`config.mk`:
```
export PLATFORM = ihp-sg13g2
export DESIGN_NAME = multicycle_control
export DESIGN_NICKNAME = d
export VERILOG_FILES = /design/src/rtl/multicycle_control.sv
export SDC_FILE = /design/constraint.sdc
export NUM_CORES = 1
export LEC_CHECK = 0
export BUFFER_PORTS_ARGS = -buffer_cell sg13g2_buf_1
export CAP_MARGIN = 25
export CELL_PAD_IN_SITES_DETAIL_PLACEMENT = 1
export CELL_PAD_IN_SITES_GLOBAL_PLACEMENT = 1
export CORE_MARGIN = 35
export CORE_UTILIZATION = 32
export CTS_CLUSTER_SIZE = 8
export DETAILED_ROUTE_END_ITERATION = 12
export PLACE_DENSITY = 0.77
export SLEW_MARGIN = 20
export SYNTH_ARGS = -nofsm -noshare
export SYNTH_HDL_FRONTEND = slang
export SYNTH_SLANG_ARGS = --single-unit
```
`constraint.sdc`:
```
create_clock -name clk -period 1.3 [get_ports clk]
set_clock_uncertainty 0.1 [all_clocks]
set_input_delay 0.26 -clock clk [delete_from_list [all_inputs] [get_ports clk]]
set_output_delay 0.26 -clock clk [all_outputs]
set_load 0.1 [all_outputs]
```
`src/rtl/multicycle_control.sv`:
```
// multicycle_control: five-state MIPS multicycle controller for the ALU datapath.
// Define MULTICYCLE_CTRL_PERF_EN to add cycle_count/retired_count counters.
module multicycle_control #(
    parameter int ILLEGAL_TRAP = 0
) (
    input  logic        clk,
    input  logic        reset,
    input  logic [31:0] instruction,
    input  logic        instr_valid,
    output logic        instr_ready,
    input  logic        mem_ready,
    input  logic        Zero,
    output logic        ALUScr,
    output logic        RegWrite,
    output logic        RegDst,
    output logic [3:0]  ALUControl,
    output logic        MemRead,
    output logic        MemWrite,
    output logic        MemtoReg,
    output logic        PCWrite,
    output logic        branch_taken,
    output logic        illegal_op,
`ifdef MULTICYCLE_CTRL_PERF_EN
    output logic        busy,
    output logic [31:0] cycle_count,
    output logic [31:0] retired_count
`else
    output logic        busy
`endif
);

    typedef enum logic [2:0] {
        S_FETCH,
        S_DECODE,
        S_EXECUTE,
        S_MEMORY,
        S_WRITEBACK
    } state_t;

    state_t     state;
    state_t     state_nxt;
    logic [5:0] op_q;
    logic [5:0] funct_q;
    logic       sticky_q;
    logic       is_r;
    logic       is_lw;
    logic       is_sw;
    logic       is_beq;
    logic       legal;
    logic [3:0] alu_code;
    logic       alu_imm;
    logic       unused_bits;

    // Register fields are not needed by the controller
    assign unused_bits = ^instruction[25:6];

    // State register and opcode/funct latch on accept
    always_ff @(posedge clk) begin
        if (reset) begin
            state   <= S_FETCH;
            op_q    <= 6'd0;
            funct_q <= 6'd0;
        end else begin
            state <= state_nxt;
            if (state == S_FETCH && instr_valid) begin
                op_q    <= instruction[31:26];
                funct_q <= instruction[5:0];
            end
        end
    end

    // Sticky illegal flag, set when an unsupported instruction is decoded
    always_ff @(posedge clk) begin
        if (reset) begin
            sticky_q <= 1'b0;
        end else if (state == S_DECODE && !legal) begin
            sticky_q <= 1'b1;
        end
    end

    // Instruction classification and ALU operation from latched fields
    always_comb begin
        is_r     = 1'b0;
        is_lw    = 1'b0;
        is_sw    = 1'b0;
        is_beq   = 1'b0;
        legal    = 1'b0;
        alu_code = 4'b0000;
        alu_imm  = 1'b0;
        case (op_q)
            6'b000000: begin
                is_r  = 1'b1;
                legal = 1'b1;
                case (funct_q)
                    6'b100000: alu_code = 4'b0010;
                    6'b100010: alu_code = 4'b0110;
                    6'b100100: alu_code = 4'b0000;
                    6'b100101: alu_code = 4'b0001;
                    6'b101010: alu_code = 4'b0111;
                    6'b100111: alu_code = 4'b1100;
                    default:   legal    = 1'b0;
                endcase
            end
            6'b100011: begin
                is_lw    = 1'b1;
                legal    = 1'b1;
                alu_code = 4'b0010;
                alu_imm  = 1'b1;
            end
            6'b101011: begin
                is_sw    = 1'b1;
                legal    = 1'b1;
                alu_code = 4'b0010;
                alu_imm  = 1'b1;
            end
            6'b001000: begin
                legal    = 1'b1;
                alu_code = 4'b0010;
                alu_imm  = 1'b1;
            end
            6'b000100: begin
                is_beq   = 1'b1;
                legal    = 1'b1;
                alu_code = 4'b0110;
            end
            default: legal = 1'b0;
        endcase
    end

    // Next-state and output decode; reset forces every output low
    always_comb begin
        state_nxt    = state;
        instr_ready  = 1'b0;
        busy         = 1'b1;
        ALUScr       = 1'b0;
        ALUControl   = 4'b0000;
        RegWrite     = 1'b0;
        RegDst       = 1'b0;
        MemRead      = 1'b0;
        MemWrite     = 1'b0;
        MemtoReg     = 1'b0;
        PCWrite      = 1'b0;
        branch_taken = 1'b0;
        illegal_op   = 1'b0;
        case (state)
            S_FETCH: begin
                instr_ready = 1'b1;
                busy        = 1'b0;
                if (instr_valid) state_nxt = S_DECODE;
            end
            S_DECODE: begin
                if (legal) begin
                    state_nxt = S_EXECUTE;
                end else begin
                    illegal_op = 1'b1;
                    PCWrite    = 1'b1;
                    state_nxt  = S_FETCH;
                end
            end
            S_EXECUTE: begin
                ALUControl = alu_code;
                ALUScr     = alu_imm;
                if (is_beq) begin
                    PCWrite      = 1'b1;
                    branch_taken = Zero;
                    state_nxt    = S_FETCH;
                end else if (is_lw || is_sw) begin
                    state_nxt = S_MEMORY;
                end else begin
                    state_nxt = S_WRITEBACK;
                end
            end
            S_MEMORY: begin
                ALUControl = alu_code;
                ALUScr     = alu_imm;
                MemRead    = is_lw;
                MemWrite   = is_sw;
                if (mem_ready) begin
                    if (is_lw) begin
                        state_nxt = S_WRITEBACK;
                    end else begin
                        PCWrite   = 1'b1;
                        state_nxt = S_FETCH;
                    end
                end
            end
            S_WRITEBACK: begin
                ALUControl = alu_code;
                ALUScr     = alu_imm;
                RegWrite   = 1'b1;
                PCWrite    = 1'b1;
                RegDst     = is_r;
                MemtoReg   = is_lw;
                state_nxt  = S_FETCH;
            end
            default: state_nxt = S_FETCH;
        endcase
        if (ILLEGAL_TRAP != 0 && sticky_q) illegal_op = 1'b1;
        if (reset) begin
            instr_ready  = 1'b0;
            busy         = 1'b0;
            ALUScr       = 1'b0;
            ALUControl   = 4'b0000;
            RegWrite     = 1'b0;
            RegDst       = 1'b0;
            MemRead      = 1'b0;
            MemWrite     = 1'b0;
            MemtoReg     = 1'b0;
            PCWrite      = 1'b0;
            branch_taken = 1'b0;
            illegal_op   = 1'b0;
        end
    end

`ifdef MULTICYCLE_CTRL_PERF_EN
    // Free-running cycle and retirement counters, wrapping at 32 bits
    always_ff @(posedge clk) begin
        if (reset) begin
            cycle_count   <= 32'd0;
            retired_count <= 32'd0;
        end else begin
            cycle_count <= cycle_count + 32'd1;
            if (PCWrite) retired_count <= retired_count + 32'd1;
        end
    end
`endif

endmodule
```
==> impl_metrics.toml, run 1 <==
[timing]
period_needed_ps = 1580
grt_setup_unrepaired = "true"
fin_tns_setup_ps = -2470
final-setup-viol-count = 13
drv_slew = 0
period_share_pct = 122
fanout_violations = 0
setup_ws_ps = -283
slew-limit-headroom_pct = 91.5
max_freq_mhz = 632
fin_hold_ws_ps = 139
worstMarginPinSlew_ps = 213
hold_violations = 0

[final_layout]
utilization_pct = 57.1
final_cells = 235
n_antenna_cell = 0
area_growth_pct = 68.6
nets = 271
fillers = 394
drive_gt1_share_pct = 32.8

[worst_setup_path]
crit_chain = "buf_8, nor3_2, nand3_1, a221oi_1, a21oi_1, o21ai_1, buf_8"
worst_path_most_repeated_cell = "buf_8"
endpoint_kind = "output pin"
worstPathMaxFanout = 3
cp_top_family = "compound AO/OA/AOI/OAI gates"
crit_path_start_kind = "flip-flop"
critPathArrivalTime_ps = 1220
cp_data_required_time_ps = 940
cp.buffers_inverters = 2
critical_path_class = "flip-flop to output pin"
cpPeakStageDelay_ps = 210
slowest_stage = "dfrbpq_2"

[route]
wl_metal2_mm = 3.30
postRouteWirelength_mm = 5.93
dr.pass1.iters = 4
num_vias = 1292
wl_per_cell_um = 25.2
drc = 0
drt_iter0_markers = 71
wl_metal3_mm = 2.52
wl_metal4_um = 103
viasPerCell = 5.50
detail-route-antenna-nets = 0

[synth]
syn_area_mm2 = 0.00184
yosys-top-cells-count = "nand2_1, a21oi_1, dfrbpq_1"
synth_cell_types = 28
synth_top_area_cell = "dfrbpq_1"
yosys_warnings = 1
synth_cells = 138
yosys_register_bits = 15
ys_seq_area_share_pct = 39.9
synth.most_common_cell = "nand2_1"
synth_ff_type = "dfrbpq_1"
synth_top_area_share_pct = 39.9
syn_area_per_cell_um2 = 13.4
yosys-top-cells-area = "dfrbpq_1, nand2_1, a21oi_1"

[outcome]
failed_checks = "negative setup slack"
status = "finished with violations"

[global_route]
track_usage_pct = 3.49
antenna_found_initial = 0
grt_pass1_wl_mm = 8.56
grt_overflow_total = 0
grt_max_degree = 9
grt_pass1_vias = 1357

[cts]
cts_buffers = 5
cts.sinks = 15
cts_max_level = 2
clockBufferDepth = 2
path_clk_slew_ps = 40
cts-root-buf = "buf_4"
insertion_delay_ps = 180
cts_tree = "done"

[place]
io_buffers = 31
gp_congestion = 0.493
dp_cells = 214
dp.final_hpwl_mm = 4.67

[floorplan]
initial_core_util_pct = 33.8
core_mm2 = 0.00545
rows = 19
die_h_um = 146
boundaryPins = 52
n_tap_cell = 0
die_x_um = 146
die-area_mm2 = 0.0213

[power]
vdd_ir_drop_max_uv = 3300
switching_share_pct = 28.3
combPwrFrac_pct = 33.5
p_clk_share_pct = 18.5
p_per_area_mw_per_mm2 = 478
switchingPower_mw = 0.420
p_leak_nw = 144
p_seq_share_pct = 48.0
power.internal_mw = 1.07

[min_path]
hold_class = "input pin to flip-flop"

[run]
max-cap-violations = 0
## final timing paths
kind / depth (start not counted) / to / slack [ps] / startpoint
setup / recovery: 7 / PCWrite / -280 / op_q[1]$_SDFFE_PP0P_
hold / removal: 3 / funct_q[4]$_SDFFE_PP0P_ / 140 / instruction[4]
setup reg to reg: 10 / state[1]$_SDFFE_PP0P_ / -10 / op_q[1]$_SDFFE_PP0P_
hold reg to reg: 2 / funct_q[5]$_SDFFE_PP0P_ / 210 / funct_q[5]$_SDFFE_PP0P_
## area by class of cell
cell class | instances | area (um^2) | share of cell area, %
Multi-Input combinational cell | 113 | 1150 | 37.1
Timing Repair Buffer | 80 | 976 | 31.4
Tie cell | 15 | 109 | 3.50
Sequential cell | 15 | 749 | 24.1
Inverter | 4 | 29.0 | 0.934
Clock buffer | 7 | 87.1 | 2.80
Clock inverter | 1 | 5.44 | 0.175
## repair_timing
item,4_1_cts,5_1_grt
hold buffers,0,0
pin swaps,12,15
setup buffers,8,8
gates resized for setup,14,14
endpoints found under the setup margin,14,19
## power groups by stage
stage / logic, mW / clock network [mW] / registers, mW
after floorplan: 0.250 / 0 / 0.727
after global placement: 0.407 / 0 / 0.715
after detailed placement: 0.423 / 0 / 0.717
after CTS: 0.448 / 0.282 / 0.710
after global routing: 0.533 / 0.307 / 0.717
final: 0.497 / 0.275 / 0.713
## worst reg2reg max path, delay by kind of cell, from the launching register on
family                 cells  stage delay [ps]
AO/OA/AOI/OAI              3              250
flip-flops                 1              210
AND/OR/NAND/NOR            2              220
buffers and inverters      5              420
## state kept, by name, summed over array words and instances (netlist names)
signal and cells:
op_q 6, funct_q 6, state 3
## metal layers
metal | track usage, % | vias up | part of all wire (%)
Metal3 | 5.66 | 18 | 43
Metal2 | 8.61 | 610 | 56
Metal4 | 0 | 0 | 1.7
Metal5 | 0 | - | 0
Metal1 | - | 664 | -
## metrics by stage
stage,cell area (um^2),setup slack (ps),power (mW)
6_report,3110,-283,1.49
2_1_floorplan,2080,-631,0.977
4_1_cts,2950,-244,1.44
3_3_place_gp,2750,-100,1.12
3_5_place_dp,2750,-105,1.14
5_1_grt,3110,-364,1.56
## cells in the final DEF (no fill, tap or decap), types with 2 or more instances in the layout
master	synthesis	layout
buf_8	0	17
nand2_1	31	28
nor4_2	1	4
tiehi	1	15
a21oi_2	0	3
o21ai_1	4	4
a21o_1	2	2
nand2b_1	6	6
nand2_2	0	3
nor3_2	2	6
and4_2	1	2
buf_4	0	7
nand3_1	5	5
inv_1	4	3
buf_16	0	2
nor3_1	6	2
dfrbpq_1	15	7
buf_1	4	46
nor2_2	1	5
and2_1	4	3
dfrbpq_2	0	8
nand3b_1	3	3
buf_2	1	15
nor2b_1	3	2
a21oi_1	21	18
nor2_1	11	7
## cells by family (layout without fill, tap and decap cells)
family,after synthesis,in the layout,share of synthesized area [%]
xor gates and xnor gates,1,1,0.787
other,1,15,0.394
AOI/OAI and AO/OA,29,29,15.1
DFF,15,15,39.9
and+or+nand+nor,83,83,40.7
buffers and inverters,9,92,3.25
Power figures use the tool's default switching activity.
==> run 2: changes to the inputs <==
Settings changed: CTS_BUF_LIST from default to sg13g2_buf_4 sg13g2_buf_8 sg13g2_buf_16.
==> run 2 against run 1 <==
Net effect: the run still ends with negative setup slack unresolved; sequential share of layout area is essentially flat; power is 0.55% lower; combinational power is essentially flat; first-iteration DRC count stayed put; sequential cell count stayed put; final cell count stayed put; largest cell class unchanged; clock power is 4% lower; cell area barely moved; setup slack about the same; critical path type unchanged; die area did not move.
==> impl_metrics.toml, run 2 (synthesized netlist as in run 1, its figures left out) <==
[worst_setup_path]
cp_data_required_time_ps = 940
cp.buffers_inverters = 2
worst-r2r-cell-count = 10
regToRegSetupSlack_ps = -10
critical_path_class = "flip-flop to output pin"
worst_path_most_repeated_cell = "buf_8"
crit_chain = "buf_8, nor3_2, nand3_1, a221oi_1, a21oi_1, o21ai_1, buf_8"
cp-startpoint = "op_q[1]$_SDFFE_PP0P_"
endpoint_kind = "output pin"
r2r-end = "state[1]$_SDFFE_PP0P_"
cpPeakStageDelay_ps = 210
worstPathMaxFanout = 3
cp_top_family = "compound AO/OA/AOI/OAI gates"
critPathCapture = "PCWrite"
crit_path_start_kind = "flip-flop"
r2r_start = "op_q[1]$_SDFFE_PP0P_"
slowest_stage = "dfrbpq_2"
critPathArrivalTime_ps = 1220
path_depth = 7

[final_layout]
area_growth_pct = 68.7
final_cells = 235
multi_input_area_mm2 = 0.00116
fillers = 394
layout_common_cells = "buf_1, nand2_1, a21oi_1"
drive_gt1_share_pct = 33.6
layout.cells.most_common = "buf_1"
nets = 271
top_regs = "funct_q x6, op_q x6, state x3"
seq_area_um2 = 749
utilization_pct = 57.1
n_antenna_cell = 0

[run]
max-cap-violations = 0

[place]
place_ws_ps = -105
gp_congestion = 0.493
dp.final_hpwl_mm = 4.67
io_buffers = 31
dp_cells = 214

[route]
wl_per_cell_um = 25.2
num_vias = 1295
drt_iter0_markers = 71
viasPerCell = 5.51
drc = 0
wl_metal3_mm = 2.52
wl_metal4_um = 140
postRouteWirelength_mm = 5.93
detail-route-antenna-nets = 0
wl_metal2_mm = 3.28
dr.pass1.iters = 4

[power]
power.internal_mw = 1.06
p_seq_share_pct = 48.3
p_clk_share_pct = 17.9
switching_share_pct = 28.5
switchingPower_mw = 0.422
vdd_ir_drop_max_uv = 3290
p_leak_nw = 144
p_per_area_mw_per_mm2 = 475
combPwrFrac_pct = 33.8

[cts]
cts_hold_buf = 0
cts-root-buf = "buf_4"
path_clk_slew_ps = 40
insertion_delay_ps = 180
cts_buffers = 5
cts_max_level = 2
clockBufferDepth = 2
cts_tree = "done"
cts.sinks = 15

[timing]
hold_violations = 0
grt_setup_unrepaired = "true"
setup_ws_ps = -283
period_share_pct = 122
final-setup-viol-count = 13
fanout_violations = 0
drv_slew = 0
period_needed_ps = 1580
worstMarginPinSlew_ps = 213
slew-limit-headroom_pct = 91.5
max_freq_mhz = 632

[floorplan]
rows = 19
die_h_um = 146
die_x_um = 146
boundaryPins = 52
core_mm2 = 0.00545
n_tap_cell = 0
initial_core_util_pct = 33.8
die-area_mm2 = 0.0213

[outcome]
status = "finished with violations"
failed_checks = "negative setup slack"

[global_route]
grt_overflow_total = 0
track_usage_pct = 3.50
grt_max_degree = 9
grt_pass1_wl_mm = 8.57
grt_pass1_vias = 1357
antenna_found_initial = 0

[min_path]
hold_class = "input pin to flip-flop"
hold_depth = 3
run 2: repair_timing:
item                                    in CTS  in global routing
setup buffers                                8                  8
resized for setup                           14                 16
endpoints found under the setup margin      14                 19
pin swaps                                   12                 15
run 2: per-stage QoR:
stage	power [mW]	hold slack [ps]	TNS, ps	area, um^2
after floorplan	0.977	172	-2660	2080
after global placement	1.12	189	-181	2750
after detailed placement	1.14	204	-260	2750
after CTS	1.43	135	-2050	2950
after global routing	1.55	141	-3580	3110
final	1.48	139	-2490	3110
run 2: layout make-up:
| class | count | share of cell area (%) |
|---|---|---|
| sequential | 15 | 24.1 |
| inverter | 4 | 0.933 |
| tie | 15 | 3.50 |
| timing repair buffer | 80 | 31.4 |
| multi-input combinational | 113 | 37.2 |
| clock inverter | 3 | 0.525 |
| clock buffer | 5 | 2.33 |
run 2: how the worst min path moves through the flow:
stage	from	endpoint	slack (ps)
2_1_floorplan	funct_q[4]$_SDFFE_PP0P_	funct_q[4]$_SDFFE_PP0P_	170
3_3_place_gp	funct_q[4]$_SDFFE_PP0P_	funct_q[4]$_SDFFE_PP0P_	190
3_5_place_dp	funct_q[5]$_SDFFE_PP0P_	funct_q[5]$_SDFFE_PP0P_	200
4_1_cts	instruction[2]	funct_q[2]$_SDFFE_PP0P_	130
5_1_grt	instruction[4]	funct_q[4]$_SDFFE_PP0P_	140
6_report	instruction[4]	funct_q[4]$_SDFFE_PP0P_	140
run 2: worst register-to-register path: cells and delay by family (launching register included):
family                 cells  stage delay, ps
buffers and inverters      5             420
AO/OA/AOI/OAI              3             250
AND/OR/NAND/NOR            2             220
flip-flops                 1             210
run 2: per-layer routing:
layer / part of all wire [%] / vias up / global-route usage (%)
Metal5: 0 / - / 0
Metal2: 55 / 607 / 8.63
Metal3: 42 / 23 / 5.66
Metal1: - / 665 / -
Metal4: 2.4 / 0 / 0
run 2: power by group through the flow:
stage	logic [mW]	registers (mW)	clock network, mW
CTS	0.449	0.710	0.271
floorplan	0.250	0.727	0
detailed placement	0.423	0.717	0
finish	0.500	0.714	0.264
global placement	0.407	0.715	0
global route	0.535	0.717	0.297
==> run 3: changes to the inputs <==
Settings changed: CELL_PAD_IN_SITES_DETAIL_PLACEMENT 1 to default, CELL_PAD_IN_SITES_GLOBAL_PLACEMENT 1 to default, CTS_CLUSTER_DIAMETER from default to 60, PLACE_DENSITY 0.77 to 0.6.
==> run 3 against run 2 <==
Net effect: the run still ends with negative setup slack unresolved; largest power group unchanged; power fell by 2.2%; non-clock buffer count is 3 higher; global-route usage down 0.27 points; worst hold slack improved by 6.6 ps; register-to-register slack improved by 60 ps.
==> impl_metrics.toml, run 3 (synthesized netlist as in run 1, its figures left out) <==
[floorplan]
n_tap_cell = 0
die_h_um = 146
die-area_mm2 = 0.0213
boundaryPins = 52
rows = 19
core_mm2 = 0.00545
die_x_um = 146
initial_core_util_pct = 33.8

[worst_setup_path]
critical_path_class = "flip-flop to output pin"
cp_data_required_time_ps = 940
critPathArrivalTime_ps = 1180
cp_top_family = "simple AND/OR/NAND/NOR gates"
crit_path_start_kind = "flip-flop"
endpoint_kind = "output pin"
slowest_stage = "and4_2"
worstPathMaxFanout = 3
cp.buffers_inverters = 2
crit_chain = "nor4_2, and4_2, nand2b_2, o21ai_1, buf_2, nor2_2, buf_8"
cpPeakStageDelay_ps = 210

[timing]
worstMarginPinSlew_ps = 162
period_needed_ps = 1540
setup_ws_ps = -236
slew-limit-headroom_pct = 93.5
fanout_violations = 0
grt_setup_unrepaired = "true"
final-setup-viol-count = 13
max_freq_mhz = 651
period_share_pct = 118
drv_slew = 0
hold_violations = 0

[route]
wl_per_cell_um = 21.9
viasPerCell = 5.24
drc = 0
detail-route-antenna-nets = 0
dr.pass1.iters = 4
postRouteWirelength_mm = 5.19
drt_iter0_markers = 68
num_vias = 1243

[global_route]
track_usage_pct = 3.23
grt_pass1_wl_mm = 7.88
antenna_found_initial = 0
grt_overflow_total = 0
grt_max_degree = 9
grt_pass1_vias = 1298

[final_layout]
area_growth_pct = 66.6
final_cells = 237
nets = 274
drive_gt1_share_pct = 28.7
layout_common_cells = "buf_1, nand2_1, a21oi_1"
layout.cells.most_common = "buf_1"
n_antenna_cell = 0
top_regs = "funct_q x6, op_q x6, state x3"
final_area_mm2 = 0.00307

[place]
gp_congestion = 0.503
dp.final_hpwl_mm = 4.24
io_buffers = 31
dp_cells = 214
placed_area_mm2 = 0.00275

[outcome]
status = "finished with violations"
failed_checks = "negative setup slack"

[cts]
clockBufferDepth = 2
cts.sinks = 15
cts_hold_buf = 0
path_clk_slew_ps = 40
cts-root-buf = "buf_4"
cts_max_level = 2
cts_buffers = 5
insertion_delay_ps = 180
cts_tree = "done"

[power]
p_leak_nw = 172
p_per_area_mw_per_mm2 = 470
vdd_ir_drop_max_uv = 7610

[run]
max-cap-violations = 0

[min_path]
hold_class = "input pin to flip-flop"
==> run 3: changes by cell type in the layout (fill, tap and decap cells not counted) <==
cell      before  now
and2_2         1    2
a21oi_2        3    2
and2_1         3    2
inv_1          5    4
a21oi_1       18   19
nand2_2        3    2
dfrbpq_2       8    7
dfrbpq_1       7    8
buf_2         16    9
nand2_1       28   29
buf_1         43   55
buf_8         17   15
==> run 3: layout make-up <==
cell class                 count  area (um^2)
timing repair buffer          83          954
clock buffer                   5         72.6
inverter                       4         29.0
tie                           15          109
multi-input combinational    113         1150
sequential                    15          748
fill                         308         2380
clock inverter                 2         10.9
==> run 3: worst paths after layout <==
kind | slack [ps] | from | end | cells past startpoint
max | -240 | op_q[0]$_SDFFE_PP0P_ | illegal_op | 7
min | 150 | instruction[2] | funct_q[2]$_SDFFE_PP0P_ | 3
max reg2reg | 50 | op_q[0]$_SDFFE_PP0P_ | state[1]$_SDFFE_PP0P_ | 7
min reg2reg | 210 | funct_q[4]$_SDFFE_PP0P_ | funct_q[4]$_SDFFE_PP0P_ | 2
==> run 3: worst register-to-register path: cells and delay by family (launching register included) <==
family | cells | stage delay, ps
compound gates | 2 | 240
buf+inv | 2 | 200
flops | 1 | 190
simple gates | 3 | 400
==> run 3: metal layers <==
metal	up-vias	global-route usage, %	routed length [um]
Metal1	668	-	-
Metal2	541	7.67	2640
Metal3	34	5.46	2360
Metal4	0	0	193
Metal5	-	0	0
==> run 3: timing repair <==
action | 4_1_cts | 5_1_grt
pin swaps | 11 | 9
setup endpoints to repair | 13 | 24
setup buffers | 10 | 8
gates cloned | 0 | 0
gates resized for setup | 8 | 10
==> run 3: where the power goes <==
part | internal (mW) | switching [mW] | total (mW)
registers | 0.689 | 0.0232 | 0.712
clock network | 0.145 | 0.113 | 0.259
logic | 0.208 | 0.267 | 0.475
==> run 3: per-stage QoR <==
step                hold WS [ps]  util, %  setup TNS, ps  worst slack, ps  total power [mW]
floorplan                    172        -          -2660             -631             0.977
global placement             192     50.4          -57.9            -50.0              1.12
detailed placement           207     50.4           -100            -56.0              1.13
CTS                          139     54.4          -1910             -221              1.41
global route                 144     56.4          -2880             -292              1.51
finish                       145     56.4          -1960             -236              1.45
